===== src/rtl/axim_write_responder_pkg.sv =====
// Shared definitions for the AXI write responder: response codes, FSM states, default widths.
package axim_write_responder_pkg;

  localparam int ADDR_W_DEF = 25;
  localparam int DATA_W_DEF = 16;
  localparam int LEN_W_DEF  = 8;

  localparam logic [1:0] AXI_RESP_OKAY   = 2'b00;
  localparam logic [1:0] AXI_RESP_SLVERR = 2'b10;

  typedef enum logic [1:0] {
    ST_IDLE = 2'd0,
    ST_DATA = 2'd1,
    ST_RESP = 2'd2
  } wr_state_t;

  function automatic logic [1:0] b_resp(input logic err);
    return err ? AXI_RESP_SLVERR : AXI_RESP_OKAY;
  endfunction

endpackage


===== src/rtl/axim_write_responder_if.sv =====
// AXI write channels (AW/W/B) plus the single-word memory write port seen by the responder.
interface axim_write_responder_if
  import axim_write_responder_pkg::*;
#(
  parameter int ADDR_W = ADDR_W_DEF,
  parameter int DATA_W = DATA_W_DEF,
  parameter int LEN_W  = LEN_W_DEF
);

  logic              axi_awvalid_in;
  logic              axi_awready_out;
  logic [LEN_W-1:0]  axi_awlen_in;
  logic [ADDR_W-1:0] axi_awaddr_in;
  logic              axi_wvalid_in;
  logic              axi_wready_out;
  logic [DATA_W-1:0] axi_wdata_in;
  logic              axi_wlast_in;
  logic              axi_bvalid_out;
  logic              axi_bready_in;
  logic [1:0]        axi_bresp_out;
  logic              mem_we_out;
  logic [ADDR_W-1:0] mem_addr_out;
  logic [DATA_W-1:0] mem_wdata_out;
  logic              mem_busy_in;

  modport slave (
    input  axi_awvalid_in, axi_awlen_in, axi_awaddr_in,
    input  axi_wvalid_in, axi_wdata_in, axi_wlast_in,
    input  axi_bready_in, mem_busy_in,
    output axi_awready_out, axi_wready_out, axi_bvalid_out, axi_bresp_out,
    output mem_we_out, mem_addr_out, mem_wdata_out
  );

  modport master (
    output axi_awvalid_in, axi_awlen_in, axi_awaddr_in,
    output axi_wvalid_in, axi_wdata_in, axi_wlast_in,
    output axi_bready_in, mem_busy_in,
    input  axi_awready_out, axi_wready_out, axi_bvalid_out, axi_bresp_out,
    input  mem_we_out, mem_addr_out, mem_wdata_out
  );

endinterface


===== src/rtl/axim_write_responder.sv =====
// AXI INCR write responder: one burst at a time, each W beat becomes a memory write one cycle later.
// W is throttled by mem_busy_in through wready; B is held stable until bready.
module axim_write_responder
  import axim_write_responder_pkg::*;
#(
  parameter int ADDR_W = ADDR_W_DEF,
  parameter int DATA_W = DATA_W_DEF,
  parameter int LEN_W  = LEN_W_DEF
) (
  input  logic                    clk,
  input  logic                    reset_n,
  axim_write_responder_if.slave   axi
);

  wr_state_t         state_q, state_d;
  logic              awready_q, awready_d;
  logic              bvalid_q, bvalid_d;
  logic [1:0]        bresp_q, bresp_d;
  logic              err_q, err_d;

  logic [ADDR_W-1:0] cur_addr_q, cur_addr_d;
  logic [LEN_W-1:0]  len_q, len_d;
  logic [LEN_W-1:0]  beat_cnt_q, beat_cnt_d;

  logic              mem_we_q, mem_we_d;
  logic [ADDR_W-1:0] mem_addr_q, mem_addr_d;
  logic [DATA_W-1:0] mem_wdata_q, mem_wdata_d;

  logic              wready;
  logic              w_fire;
  logic              last_beat;

  assign wready = (state_q == ST_DATA) && !axi.mem_busy_in;

  always_comb begin
    state_d     = state_q;
    awready_d   = awready_q;
    bvalid_d    = bvalid_q;
    bresp_d     = bresp_q;
    err_d       = err_q;
    cur_addr_d  = cur_addr_q;
    len_d       = len_q;
    beat_cnt_d  = beat_cnt_q;
    mem_we_d    = 1'b0;
    mem_addr_d  = mem_addr_q;
    mem_wdata_d = mem_wdata_q;
    w_fire      = axi.axi_wvalid_in && wready;
    last_beat   = (beat_cnt_q == len_q);

    case (state_q)
      ST_IDLE: begin
        awready_d = 1'b1;
        if (axi.axi_awvalid_in && awready_q) begin
          cur_addr_d = axi.axi_awaddr_in;
          len_d      = axi.axi_awlen_in;
          beat_cnt_d = '0;
          err_d      = 1'b0;
          awready_d  = 1'b0;
          state_d    = ST_DATA;
        end
      end
      ST_DATA: begin
        if (w_fire) begin
          mem_we_d    = 1'b1;
          mem_addr_d  = cur_addr_q;
          mem_wdata_d = axi.axi_wdata_in;
          cur_addr_d  = cur_addr_q + 1'b1;
          // The beat count alone ends the burst; wlast only feeds the error flag.
          if (last_beat) begin
            err_d    = err_q | !axi.axi_wlast_in;
            bvalid_d = 1'b1;
            bresp_d  = b_resp(err_d);
            state_d  = ST_RESP;
          end else begin
            err_d      = err_q | axi.axi_wlast_in;
            beat_cnt_d = beat_cnt_q + 1'b1;
          end
        end
      end
      ST_RESP: begin
        if (axi.axi_bready_in) begin
          bvalid_d  = 1'b0;
          awready_d = 1'b1;
          state_d   = ST_IDLE;
        end
      end
      default: state_d = ST_IDLE;
    endcase
  end

  always_ff @(posedge clk or negedge reset_n) begin
    if (!reset_n) begin
      state_q   <= ST_IDLE;
      awready_q <= 1'b0;
      bvalid_q  <= 1'b0;
      bresp_q   <= AXI_RESP_OKAY;
      err_q     <= 1'b0;
    end else begin
      state_q   <= state_d;
      awready_q <= awready_d;
      bvalid_q  <= bvalid_d;
      bresp_q   <= bresp_d;
      err_q     <= err_d;
    end
  end

  always_ff @(posedge clk or negedge reset_n) begin
    if (!reset_n) begin
      cur_addr_q <= '0;
      len_q      <= '0;
      beat_cnt_q <= '0;
    end else begin
      cur_addr_q <= cur_addr_d;
      len_q      <= len_d;
      beat_cnt_q <= beat_cnt_d;
    end
  end

  always_ff @(posedge clk or negedge reset_n) begin
    if (!reset_n) begin
      mem_we_q    <= 1'b0;
      mem_addr_q  <= '0;
      mem_wdata_q <= '0;
    end else begin
      mem_we_q    <= mem_we_d;
      mem_addr_q  <= mem_addr_d;
      mem_wdata_q <= mem_wdata_d;
    end
  end

  assign axi.axi_awready_out = awready_q;
  assign axi.axi_wready_out  = wready;
  assign axi.axi_bvalid_out  = bvalid_q;
  assign axi.axi_bresp_out   = bresp_q;
  assign axi.mem_we_out      = mem_we_q;
  assign axi.mem_addr_out    = mem_addr_q;
  assign axi.mem_wdata_out   = mem_wdata_q;

endmodule


===== src/flat_wrapper.sv =====
// flat-port wrapper written by rule: the top's interface ports become plain ports
module axim_write_responder_flat import axim_write_responder_pkg::*;
#(
  parameter int ADDR_W = ADDR_W_DEF,
  parameter int DATA_W = DATA_W_DEF,
  parameter int LEN_W  = LEN_W_DEF
)
  (clk, reset_n, axi_axi_awvalid_in, axi_axi_awlen_in, axi_axi_awaddr_in, axi_axi_wvalid_in, axi_axi_wdata_in, axi_axi_wlast_in, axi_axi_bready_in, axi_mem_busy_in, axi_axi_awready_out, axi_axi_wready_out, axi_axi_bvalid_out, axi_axi_bresp_out, axi_mem_we_out, axi_mem_addr_out, axi_mem_wdata_out);
  axim_write_responder_if #(.ADDR_W(ADDR_W), .DATA_W(DATA_W), .LEN_W(LEN_W)) axi_i ();
  input  logic clk;
  input  logic reset_n;
  input wire logic [$bits(axi_i.axi_awvalid_in)-1:0] axi_axi_awvalid_in;
  input wire logic [$bits(axi_i.axi_awlen_in)-1:0] axi_axi_awlen_in;
  input wire logic [$bits(axi_i.axi_awaddr_in)-1:0] axi_axi_awaddr_in;
  input wire logic [$bits(axi_i.axi_wvalid_in)-1:0] axi_axi_wvalid_in;
  input wire logic [$bits(axi_i.axi_wdata_in)-1:0] axi_axi_wdata_in;
  input wire logic [$bits(axi_i.axi_wlast_in)-1:0] axi_axi_wlast_in;
  input wire logic [$bits(axi_i.axi_bready_in)-1:0] axi_axi_bready_in;
  input wire logic [$bits(axi_i.mem_busy_in)-1:0] axi_mem_busy_in;
  output wire logic [$bits(axi_i.axi_awready_out)-1:0] axi_axi_awready_out;
  output wire logic [$bits(axi_i.axi_wready_out)-1:0] axi_axi_wready_out;
  output wire logic [$bits(axi_i.axi_bvalid_out)-1:0] axi_axi_bvalid_out;
  output wire logic [$bits(axi_i.axi_bresp_out)-1:0] axi_axi_bresp_out;
  output wire logic [$bits(axi_i.mem_we_out)-1:0] axi_mem_we_out;
  output wire logic [$bits(axi_i.mem_addr_out)-1:0] axi_mem_addr_out;
  output wire logic [$bits(axi_i.mem_wdata_out)-1:0] axi_mem_wdata_out;
  assign axi_i.axi_awvalid_in = axi_axi_awvalid_in;
  assign axi_i.axi_awlen_in = axi_axi_awlen_in;
  assign axi_i.axi_awaddr_in = axi_axi_awaddr_in;
  assign axi_i.axi_wvalid_in = axi_axi_wvalid_in;
  assign axi_i.axi_wdata_in = axi_axi_wdata_in;
  assign axi_i.axi_wlast_in = axi_axi_wlast_in;
  assign axi_i.axi_bready_in = axi_axi_bready_in;
  assign axi_i.mem_busy_in = axi_mem_busy_in;
  assign axi_axi_awready_out = axi_i.axi_awready_out;
  assign axi_axi_wready_out = axi_i.axi_wready_out;
  assign axi_axi_bvalid_out = axi_i.axi_bvalid_out;
  assign axi_axi_bresp_out = axi_i.axi_bresp_out;
  assign axi_mem_we_out = axi_i.mem_we_out;
  assign axi_mem_addr_out = axi_i.mem_addr_out;
  assign axi_mem_wdata_out = axi_i.mem_wdata_out;
  axim_write_responder #(.ADDR_W(ADDR_W), .DATA_W(DATA_W), .LEN_W(LEN_W)) u_core (.clk(clk), .reset_n(reset_n), .axi(axi_i));
endmodule

===== config.mk =====
export PLATFORM = asap7
export DESIGN_NAME = axim_write_responder_flat
export DESIGN_NICKNAME = d
export VERILOG_FILES = /design/src/rtl/axim_write_responder_pkg.sv /design/src/rtl/axim_write_responder_if.sv /design/src/rtl/axim_write_responder.sv /design/src/flat_wrapper.sv
export SDC_FILE = /design/constraint.sdc
export NUM_CORES = 1
export LEC_CHECK = 0
export BUFFER_PORTS_ARGS = -buffer_cell BUFx2_ASAP7_75t_R
export CAP_MARGIN = 20
export CORE_MARGIN = 1
export CORE_UTILIZATION = 35
export CORNER = WC
export CTS_BUF_LIST = BUFx16f_ASAP7_75t_R
export CTS_CLUSTER_SIZE = 12
export DETAILED_ROUTE_END_ITERATION = 7
export PLACE_DENSITY = 0.61
export SLEW_MARGIN = 10
export SYNTH_ARGS = -nofsm -noshare
export SYNTH_HDL_FRONTEND = slang
export SYNTH_SLANG_ARGS = --single-unit

===== constraint.sdc =====
# times in ps, capacitances in fF
create_clock -name clk -period 1330 [get_ports clk]
set_input_delay 133 -clock clk [delete_from_list [all_inputs] [get_ports clk]]
set_output_delay 133 -clock clk [all_outputs]
set_load 3 [all_outputs]

# [Word-level counts from Yosys, hierarchy flattened]
# Index checks and enable logic that the tools add are counted.
[totals] register_bits=90 latch_bits=0 ramBits=0 mem_bits_ro=0 in_bits=56 output_inout_bits=47 n_memories=0
[op_classes] addsub=2 multipliers=0 div=0 n_lt_le_gt_ge=0 eq_ne=8 shift=0 muxes=26 bitwise_logic=2 reduce_logical=17
[ops] operator="$mux W25" count=2
[ops] operator="$pmux W25 S2" count=1
[ops] operator="$add A25 B1 Y25 const B" count=1
[ops] operator="$mux W8" count=3
[ops] operator="$pmux W8 S2" count=1
[ops] operator="$reduce_and A4 Y1" count=3
[ops] operator="$mux W1" count=10
[ops] operator="$mux W2" count=5
[ops] operator="$add A8 B1 Y8 const B" count=1
[ops] operator="$eq A8 B8 Y1" count=1
[ops] operator="$ne A2 B1 Y1 const B" count=3
[ops] operator="$pmux W1 S2" count=3
[ops] operator="$pmux W2 S3" count=1
[ops] operator="$reduce_and A2 Y1" count=3
[ops] operator="$reduce_and A3 Y1" count=2
[ops] operator="$reduce_bool A2 Y1" count=3
[ops] operator="$ne A2 B2 Y1 const B" count=2
[ops] operator="$logic_and A1 B1 Y1" count=3
[ops] operator="$eq A2 B1 Y1 const B" count=1
[ops] operator="$eq A2 B2 Y1 const B" count=1
[ops] operator="$logic_not A1 Y1" count=2
[ops] operator="$logic_not A2 Y1" count=1
[ops] operator="$or A1 B1 Y1" count=2

# [Depth between registers and ports, before layout]
# Gate-level depths: netlist of the first run.
[depth] ltp_word=5 ltp_mapped=8 ltp_nobuf=6

# [Least setup slack after synthesis of the first run]
# Ideal clock, no wire load.
[synth_timing] path_kind="register to register" start="reg u_core.cur_addr_q[1]" end="reg u_core.cur_addr_q[20]" setup_time_ps=40.9 arrival_time_ps=447.0 t_required_ps=1289.1 setup_slack_ps=842.1 path_stages_with_launch=7 path_buffers=1 cell_sequence="DFFASRHQNx1 -> OR5x1 -> BUFx6f -> OR5x1 -> OR4x1 -> AO21x1 -> AOI22x1"
[synth_between] elab_chain_len=3
[synth_lines] item="start: declaration" line_no="axim_write_responder.sv:21" rtl="logic [ADDR_W-1:0] cur_addr_q, cur_addr_d;"
[synth_lines] item="start signal: assignment" line_no="axim_write_responder.sv:113" rtl="cur_addr_q <= cur_addr_d;"
[synth_lines] item="$add A25 B1 Y25" line_no="axim_write_responder.sv:67" rtl="cur_addr_d = cur_addr_q + 1'b1;"
[synth_lines] item="$mux W25" line_no="axim_write_responder.sv:63" rtl="if (w_fire) begin"
[synth_lines] item="$pmux W25 S2" line_no="axim_write_responder.sv:50" rtl="case (state_q)"
# No other way between the ends. The select of a mux whose other input is x is not followed.
# A chain may end at the register's enable or synchronous reset.

# [Final worst setup path of the first run]
[layout_timing] start="reg u_core.state_q[0]" end="reg u_core.mem_addr_q[15], in the netlist u_core.axi.mem_addr_out[15]"
[layout_between] elab_chain_len=4
[layout_lines] item="start: declaration" line_no="axim_write_responder.sv:15" rtl="wr_state_t state_q, state_d;"
[layout_lines] item="start signal: assignment" line_no="axim_write_responder.sv:99" rtl="state_q <= state_d;"
[layout_lines] item="$eq A2 B1 Y1 *" line_no="axim_write_responder.sv:33, axim_write_responder.sv:50"
[layout_lines] item="$logic_and A1 B1 Y1" line_no="axim_write_responder.sv:33" rtl="assign wready = (state_q == ST_DATA) && !axi.mem_busy_in;"
[layout_lines] item="$logic_and A1 B1 Y1" line_no="axim_write_responder.sv:47" rtl="w_fire = axi.axi_wvalid_in && wready;"
[layout_lines] item="$reduce_and A2 Y1 (no line) *"
[layout_lines] item="end signal: assignment" line_no="axim_write_responder.sv:126" rtl="mem_addr_q <= mem_addr_d;"
[layout_lines] item="end: declaration" line_no="axim_write_responder.sv:26" rtl="logic [ADDR_W-1:0] mem_addr_q, mem_addr_d;"
# Every way passes the cells marked *; elsewhere a longest branch is shown, timed or not.

==> metrics.md, run 1 <==
| Metric | Value |
|---|---|
| Run status | `finished clean` |
| Initial DRC count | `153` |
| Maximum count of clock buffers along a single path | `2` |
| Transition time of the tightest slew-check pin | `252 ps` |
| CP arrival | `983 ps` |
| Part of the Yosys area used for sequential elements | `48.5%` |
| Max-slew headroom at the worst pin | `21.1%` |
| Detail Route M3 WL | `705 µm` |
| Final wirelength | `1500 µm` |
| Most instantiated cells after synthesis | `DFFASRHQNx1, INVx1, OA21x2, AO21x1, BUFx2` |
| First-pass iteration count of the detailed router | `3` |
| Nature of the critical path startpoint | `flip-flop` |
| Sink count of the clock tree | `89` |
| Layout Skew | `4.89 ps` |
| Total congestion overflow | `0` |
| Number of global-route vias before repair | `4838` |
| Number of buffers inserted by hold repair at cts | `0` |
| Portion of synthesized cell area occupied by the leading cell type | `48.5%` |
| Ys async rst share | `100%` |
| Synthesis-stage register bit count | `89` |
| Final cell count without fillers | `753` |
| Starting utilization of the core area | `36.0%` |
| Highest achievable clock rate | `1050 MHz` |
| Final HPWL DP | `1070 µm` |
| Number of vias in the routed layout | `5018` |
| Reg2reg setup slack | `378 ps` |
| Global-route wire length before repair | `2380 µm` |
| Total Negative Setup Slacks | `0 ps` |
| Min cycle time layout | `952 ps` |
| Number of cells in the design after placement | `738` |
| Area of the core | `193 µm²` |
| Total of endpoints with negative setup slack in the final report | `0` |
| Clock transition at the registers of the reported paths | `16 ps` |
| Number of max-slew violations in the final report | `0` |
| Count leader, synth | `DFFASRHQNx1` |
| Summed instance area of the synthesized netlist | `69.5 µm²` |
| Die outline height | `16.1 µm` |
| Number of buffers added for setup after CTS | `0` |
| TritonCTS clock tree | `done` |
| Leakage power figure | `787 nW` |
| Total DRC errors in the routed layout | `0` |
| Count of port buffers added during placement | `101` |
| All-Layer GR Usage | `7.16%` |
| Post-layout nets | `703` |
| Peak supply drop | `1.04 mV` |
| Area Growth Syn to Fin | `21.6%` |
| Global placement routability congestion | `0.523` |
| DRT antenna net count | `0` |
| Post-Syn Instances | `478` |
| Setup repair after global routing missed its margin | `no` |
| Number of failing hold endpoints at the final stage | `0` |
| Number of top-level design ports | `103` |
| Die Footprint | `259 µm²` |
| Mean instance size in the synthesized netlist | `0.145 µm²` |
| Leading register cell type out of synthesis | `DFFASRHQNx1` |
| Average via count per standard cell | `6.66` |
| Library cell occupying the most area in the post-synthesis netlist | `DFFASRHQNx1` |
| Endpoint class of the critical path | `flip-flop` |
| Deepest level of the CTS H-tree | `3` |
| Number of placement rows | `51` |
| Latest clock arrival within the worst-skew pair | `66 ps` |
| Final worst hold slack | `84.5 ps` |
| Pwr dens | `3830 nW/µm²` |
| Data required time of the critical path | `1362 ps` |
| Number of warnings issued by yosys | `1` |
| Clock root cell | `BUFx16f` |
| Clock buffer count from CTS | `9` |
| Final Cycle Share | `71.6%` |
| Number of distinct library cells after synthesis | `32` |
| Critical-path maximum fanout | `44` |
| M4 Routed Length | `106 µm` |
| Cell types with the largest area share after synthesis | `DFFASRHQNx1, OA21x2, AO21x1` |
| Share of layout cells above drive strength 1 | `32.3%` |
| Post-CTS resize count | `0` |
| Kind of critical path | `flip-flop to flip-flop` |
| Total of max-cap violations | `0` |
| Average wire per standard cell | `1.99 µm` |
| M2 wire length | `583 µm` |
| Antenna diode instance count | `0` |
| Class of the worst hold path | `flip-flop to flip-flop` |
| DIE WIDTH | `16.1 µm` |
| Largest net degree at the start of global routing | `56` |
==> sequential cells by signal (all words and copies together), names as in the netlist <==
register                    flops
u_core.axi.mem_we_out           1
u_core.axi.mem_addr_out        25
u_core.axi.axi_awready_out      1
u_core.state_q                  2
u_core.axi.axi_bresp_out        1
u_core.axi.mem_wdata_out       16
u_core.err_q                    1
u_core.beat_cnt_q               8
u_core.len_q                    8
u_core.cur_addr_q              25
u_core.axi.axi_bvalid_out       1
==> final timing paths <==
path / start / endpoint / depth (start not counted)
setup / recovery: u_core.state_q[0] / u_core.axi.mem_addr_out[15] / 6
hold / removal: u_core.axi.axi_bresp_out[1] / u_core.axi.axi_bresp_out[1] / 1
setup reg to reg: u_core.state_q[0] / u_core.axi.mem_addr_out[15] / 6
hold reg to reg: u_core.axi.axi_bresp_out[1] / u_core.axi.axi_bresp_out[1] / 1
max in group asynchronous: reset_n / u_core.beat_cnt_q[7] / 2
min in group asynchronous: reset_n / u_core.axi.mem_addr_out[7] / 1
==> kinds of logic (layout without fill, tap and decap cells) <==
group,Yosys count,after routing,synth area share [%]
AO/OA/AOI/OAI,155,155,24.7
AND/OR/NAND/NOR,125,125,16.7
buffers and inverters,98,183,7.93
flip-flops,89,89,48.5
XOR/XNOR,9,9,2.08
other,2,90,0.126
==> placed cells by master, fill, tap and decap left out, types with 2 or more instances in the layout <==
master,instances
OR3x2,2
INVx1,63
AO21x1,44
AND2x2,18
OR5x1,9
BUFx16f,9
XOR2x2,8
OA211x2,4
AOI22x1,16
OR2x2,6
AND3x1,6
BUFx2,103
TIEHIx1,89
AND4x1,3
NAND2x1,30
OR3x1,17
OAI22x1,6
AO31x2,2
AOI21x1,9
NOR2x1,16
OR4x1,17
OAI21x1,19
INVx2,5
DFFASRHQNx1,89
OA21x2,47
AO22x1,5
==> worst max-delay path, cell delays in order (launching register included) <==
cell and delay (ps):
DFFASRHQNx1 153, INVx2 151, NAND2x1 148, OR3x2 131, INVx3 115, BUFx2 134
OA21x2 63
==> power breakdown <==
part           switching, mW  internal (mW)
clock network         0.0244         0.0373
registers             0.0269          0.103
logic                 0.0687         0.0634
total                  0.120          0.203
==> area by class of cell <==
| class | count | area, µm² |
|---|---|---|
| Clock inverter | 6 | 0.379 |
| Timing Repair Buffer | 104 | 7.61 |
| Tap cell | 102 | 2.97 |
| Tie cell | 90 | 3.94 |
| Inverter | 64 | 2.84 |
| Multi-Input combinational cell | 289 | 30.2 |
| Clock buffer | 9 | 2.89 |
| Sequential cell | 89 | 33.7 |
| Fill cell | 1025 | 109 |
==> metrics by stage <==
stage	area [µm²]	util [%]	setup WS, ps	total power, mW
finish	84.5	43.7	378	0.324
detailed placement	81.3	42.0	389	0.264
global placement	81.3	42.0	413	0.262
CTS	84.5	43.7	388	0.326
floorplan	73.4	-	842	0.237
global route	84.5	43.7	339	0.337
==> per-layer routing <==
layer	track usage [%]	up-vias	part of all wire [%]
M6	0	0	0
M7	0	-	0
M3	13.7	287	47
M5	3.83	0	6.8
M1	-	1871	-
M4	1.79	85	7.1
M2	16.0	2775	39
Power figures use the tool's default switching activity.
==> inputs of run 2 (changes only) <==
==> constraint.sdc (replaced) <==
# times in ps, capacitances in fF
create_clock -name clk -period 930 [get_ports clk]
set_input_delay 93 -clock clk [delete_from_list [all_inputs] [get_ports clk]]
set_output_delay 93 -clock clk [all_outputs]
set_load 3 [all_outputs]
==> metrics.md, run 2 (same netlist as run 1, synthesis figures left out) <==
| Metric | Value |
|---|---|
| Number of placement rows | `51 (unchanged)` |
| Most frequent cells in the layout | `BUFx2, DFFASRHQNx1, TIEHIx1` |
| Final worst hold slack | `57.7 ps (-26.8 ps)` |
| Kind of critical path | `flip-flop to flip-flop` |
| Die Footprint | `259 µm² (unchanged)` |
| Number of buffers added for setup after CTS | `0 (unchanged)` |
| Peak supply drop | `1.32 mV (+27%)` |
| DIE WIDTH | `16.1 µm (unchanged)` |
| Total DRC errors in the routed layout | `0 (unchanged)` |
| Count of port buffers added during placement | `101 (unchanged)` |
| Global-route wire length before repair | `2370 µm (-0.50%)` |
| Final Cycle Share | `72.4% (+0.80 points)` |
| Number of failing hold endpoints at the final stage | `0 (unchanged)` |
| Antenna diode instance count | `0 (unchanged)` |
| Layout Skew | `4.88 ps (-0.00886 ps)` |
| Setup repair after global routing missed its margin | `no` |
| Area of the core | `193 µm² (unchanged)` |
| Latest clock arrival within the worst-skew pair | `66 ps (about the same)` |
| Global placement routability congestion | `0.539 (+3.0%)` |
| CP arrival | `705 ps (-279 ps)` |
| Total congestion overflow | `0 (unchanged)` |
| Share of layout cells above drive strength 1 | `32.2% (-0.099 points)` |
| Reg2reg setup slack | `257 ps (-121 ps)` |
| Number of cells in the design after placement | `740 (+0.27%)` |
| Cells along the critical path | `INVx2, BUFx2, AND3x1, OA21x2, AND4x1, AO22x1` |
| DRT antenna net count | `0 (unchanged)` |
| All-Layer GR Usage | `7.13% (-0.032 points)` |
| Number of vias in the routed layout | `4964 (-1.1%)` |
| Run status | `finished clean` |
| Die outline height | `16.1 µm (unchanged)` |
| Deepest level of the CTS H-tree | `3 (unchanged)` |
| Data required time of the critical path | `962 ps (-400 ps)` |
| Final HPWL DP | `1060 µm (-0.70%)` |
| Leakage power figure | `789 nW (+0.34%)` |
| Maximum count of clock buffers along a single path | `2 (unchanged)` |
| Total power | `0.464 mW (+43%)` |
| Total Negative Setup Slacks | `0 ps (unchanged)` |
| First-pass iteration count of the detailed router | `3 (unchanged)` |
| Total of fill cells in the finished design | `1020 (-0.49%)` |
| Clock buffer count from CTS | `9 (unchanged)` |
| Post-CTS resize count | `0 (unchanged)` |
| Footprint of the multi-input gates | `30.2 µm² (unchanged)` |
| Max stage delay cell, worst path | `DFFASRHQNx1` |
| Nature of the critical path startpoint | `flip-flop` |
| Post-layout nets | `705 (+0.28%)` |
| Sink count of the clock tree | `89 (unchanged)` |
| Starting utilization of the core area | `36.0% (unchanged)` |
| Number of buffers inserted by hold repair at cts | `0 (unchanged)` |
| Class of the worst hold path | `primary input to flip-flop` |
| Final wirelength | `1490 µm (-0.80%)` |
| Transition time of the tightest slew-check pin | `246 ps (-6.40 ps)` |
| Critical-path maximum fanout | `35 (-20%)` |
| Number of top-level design ports | `103 (unchanged)` |
| Min cycle time layout | `673 ps (-279 ps)` |
| Area of all sequential standard cells | `33.7 µm² (unchanged)` |
| Area Growth Syn to Fin | `21.8%` |
| Highest achievable clock rate | `1490 MHz (+41%)` |
| Endpoint class of the critical path | `flip-flop` |
| Number of global-route vias before repair | `4705 (-2.7%)` |
| Total of endpoints with negative setup slack in the final report | `0 (unchanged)` |
| Initial DRC count | `81 (-47%)` |
| Average via count per standard cell | `6.57 (-1.3%)` |
| Max-slew headroom at the worst pin | `23.1% (+2.0 points)` |
| Number of max-slew violations in the final report | `0 (unchanged)` |
| Final cell count without fillers | `755 (+0.27%)` |
| Average wire per standard cell | `1.97 µm (-1.1%)` |
| Clock transition at the registers of the reported paths | `16 ps (about the same)` |
| Total of max-cap violations | `0 (unchanged)` |
| Pwr dens | `5480 nW/µm² (+43%)` |
| Clock root cell | `BUFx16f` |
| Max stage delay on crit path | `154 ps (about the same)` |
| TritonCTS clock tree | `done` |
| Largest net degree at the start of global routing | `52 (-7.1%)` |
| Most common cell after layout, fill and taps aside | `BUFx2` |
[run 2: cell types whose count changed in the layout (fill, tap and decap cells not counted)]
cell	previous run	this run
BUFx3	0	1
INVx3	1	2
BUFx2	103	104
INVx2	5	2
INVx1	63	65
[run 2: layout make-up]
type,instances,area share [%]
clock buffer,9,3.41
clock inverter,6,0.430
inverter,64,3.36
multi-input combinational,289,35.6
sequential,89,39.8
tap,102,3.51
tie,90,4.65
timing repair buffer,106,9.18
[run 2: critical path, delay by kind of cell, from the launching register on]
family	cells	cell delay, ps
flip-flops	1	154
AND/OR/NAND/NOR	2	155
AO/OA/AOI/OAI	2	171
buffers and inverters	2	156
[run 2: path summary, 6_finish.rpt]
check	from	end	depth (start not counted)
worst max-delay path	u_core.state_q[0]	u_core.beat_cnt_q[2]	6
worst min-delay path	axi_axi_awlen_in[5]	u_core.len_q[5]	2
worst max register to register	u_core.state_q[0]	u_core.beat_cnt_q[2]	6
worst min register to register	u_core.axi.axi_bvalid_out	u_core.axi.axi_bvalid_out	1
max in group asynchronous	reset_n	u_core.beat_cnt_q[6]	2
min in group asynchronous	reset_n	u_core.axi.mem_addr_out[5]	1
[run 2: report_power, final]
part	switching (mW)	total (mW)	leakage [nW]	internal (mW)
clock	0.0345	0.0880	68.2	0.0534
sequential	0.0386	0.186	227	0.147
combinational	0.0990	0.191	494	0.0913
total	0.172	0.464	789	0.291
[run 2: routing by layer]
metal,wire (µm),GRT usage (%)
M2,574,16.4
M7,0,0
M3,695,13.2
M4,114,1.66
M5,102,3.94
M6,0,0
[run 2: metrics by stage]
step	area, µm²	worst slack [ps]	util [%]
6_report	84.7	257	43.8
3_5_place_dp	81.4	257	42.1
4_1_cts	84.7	256	43.8
2_1_floorplan	73.4	442	-
3_3_place_gp	81.4	272	42.1
5_1_grt	84.7	229	43.8
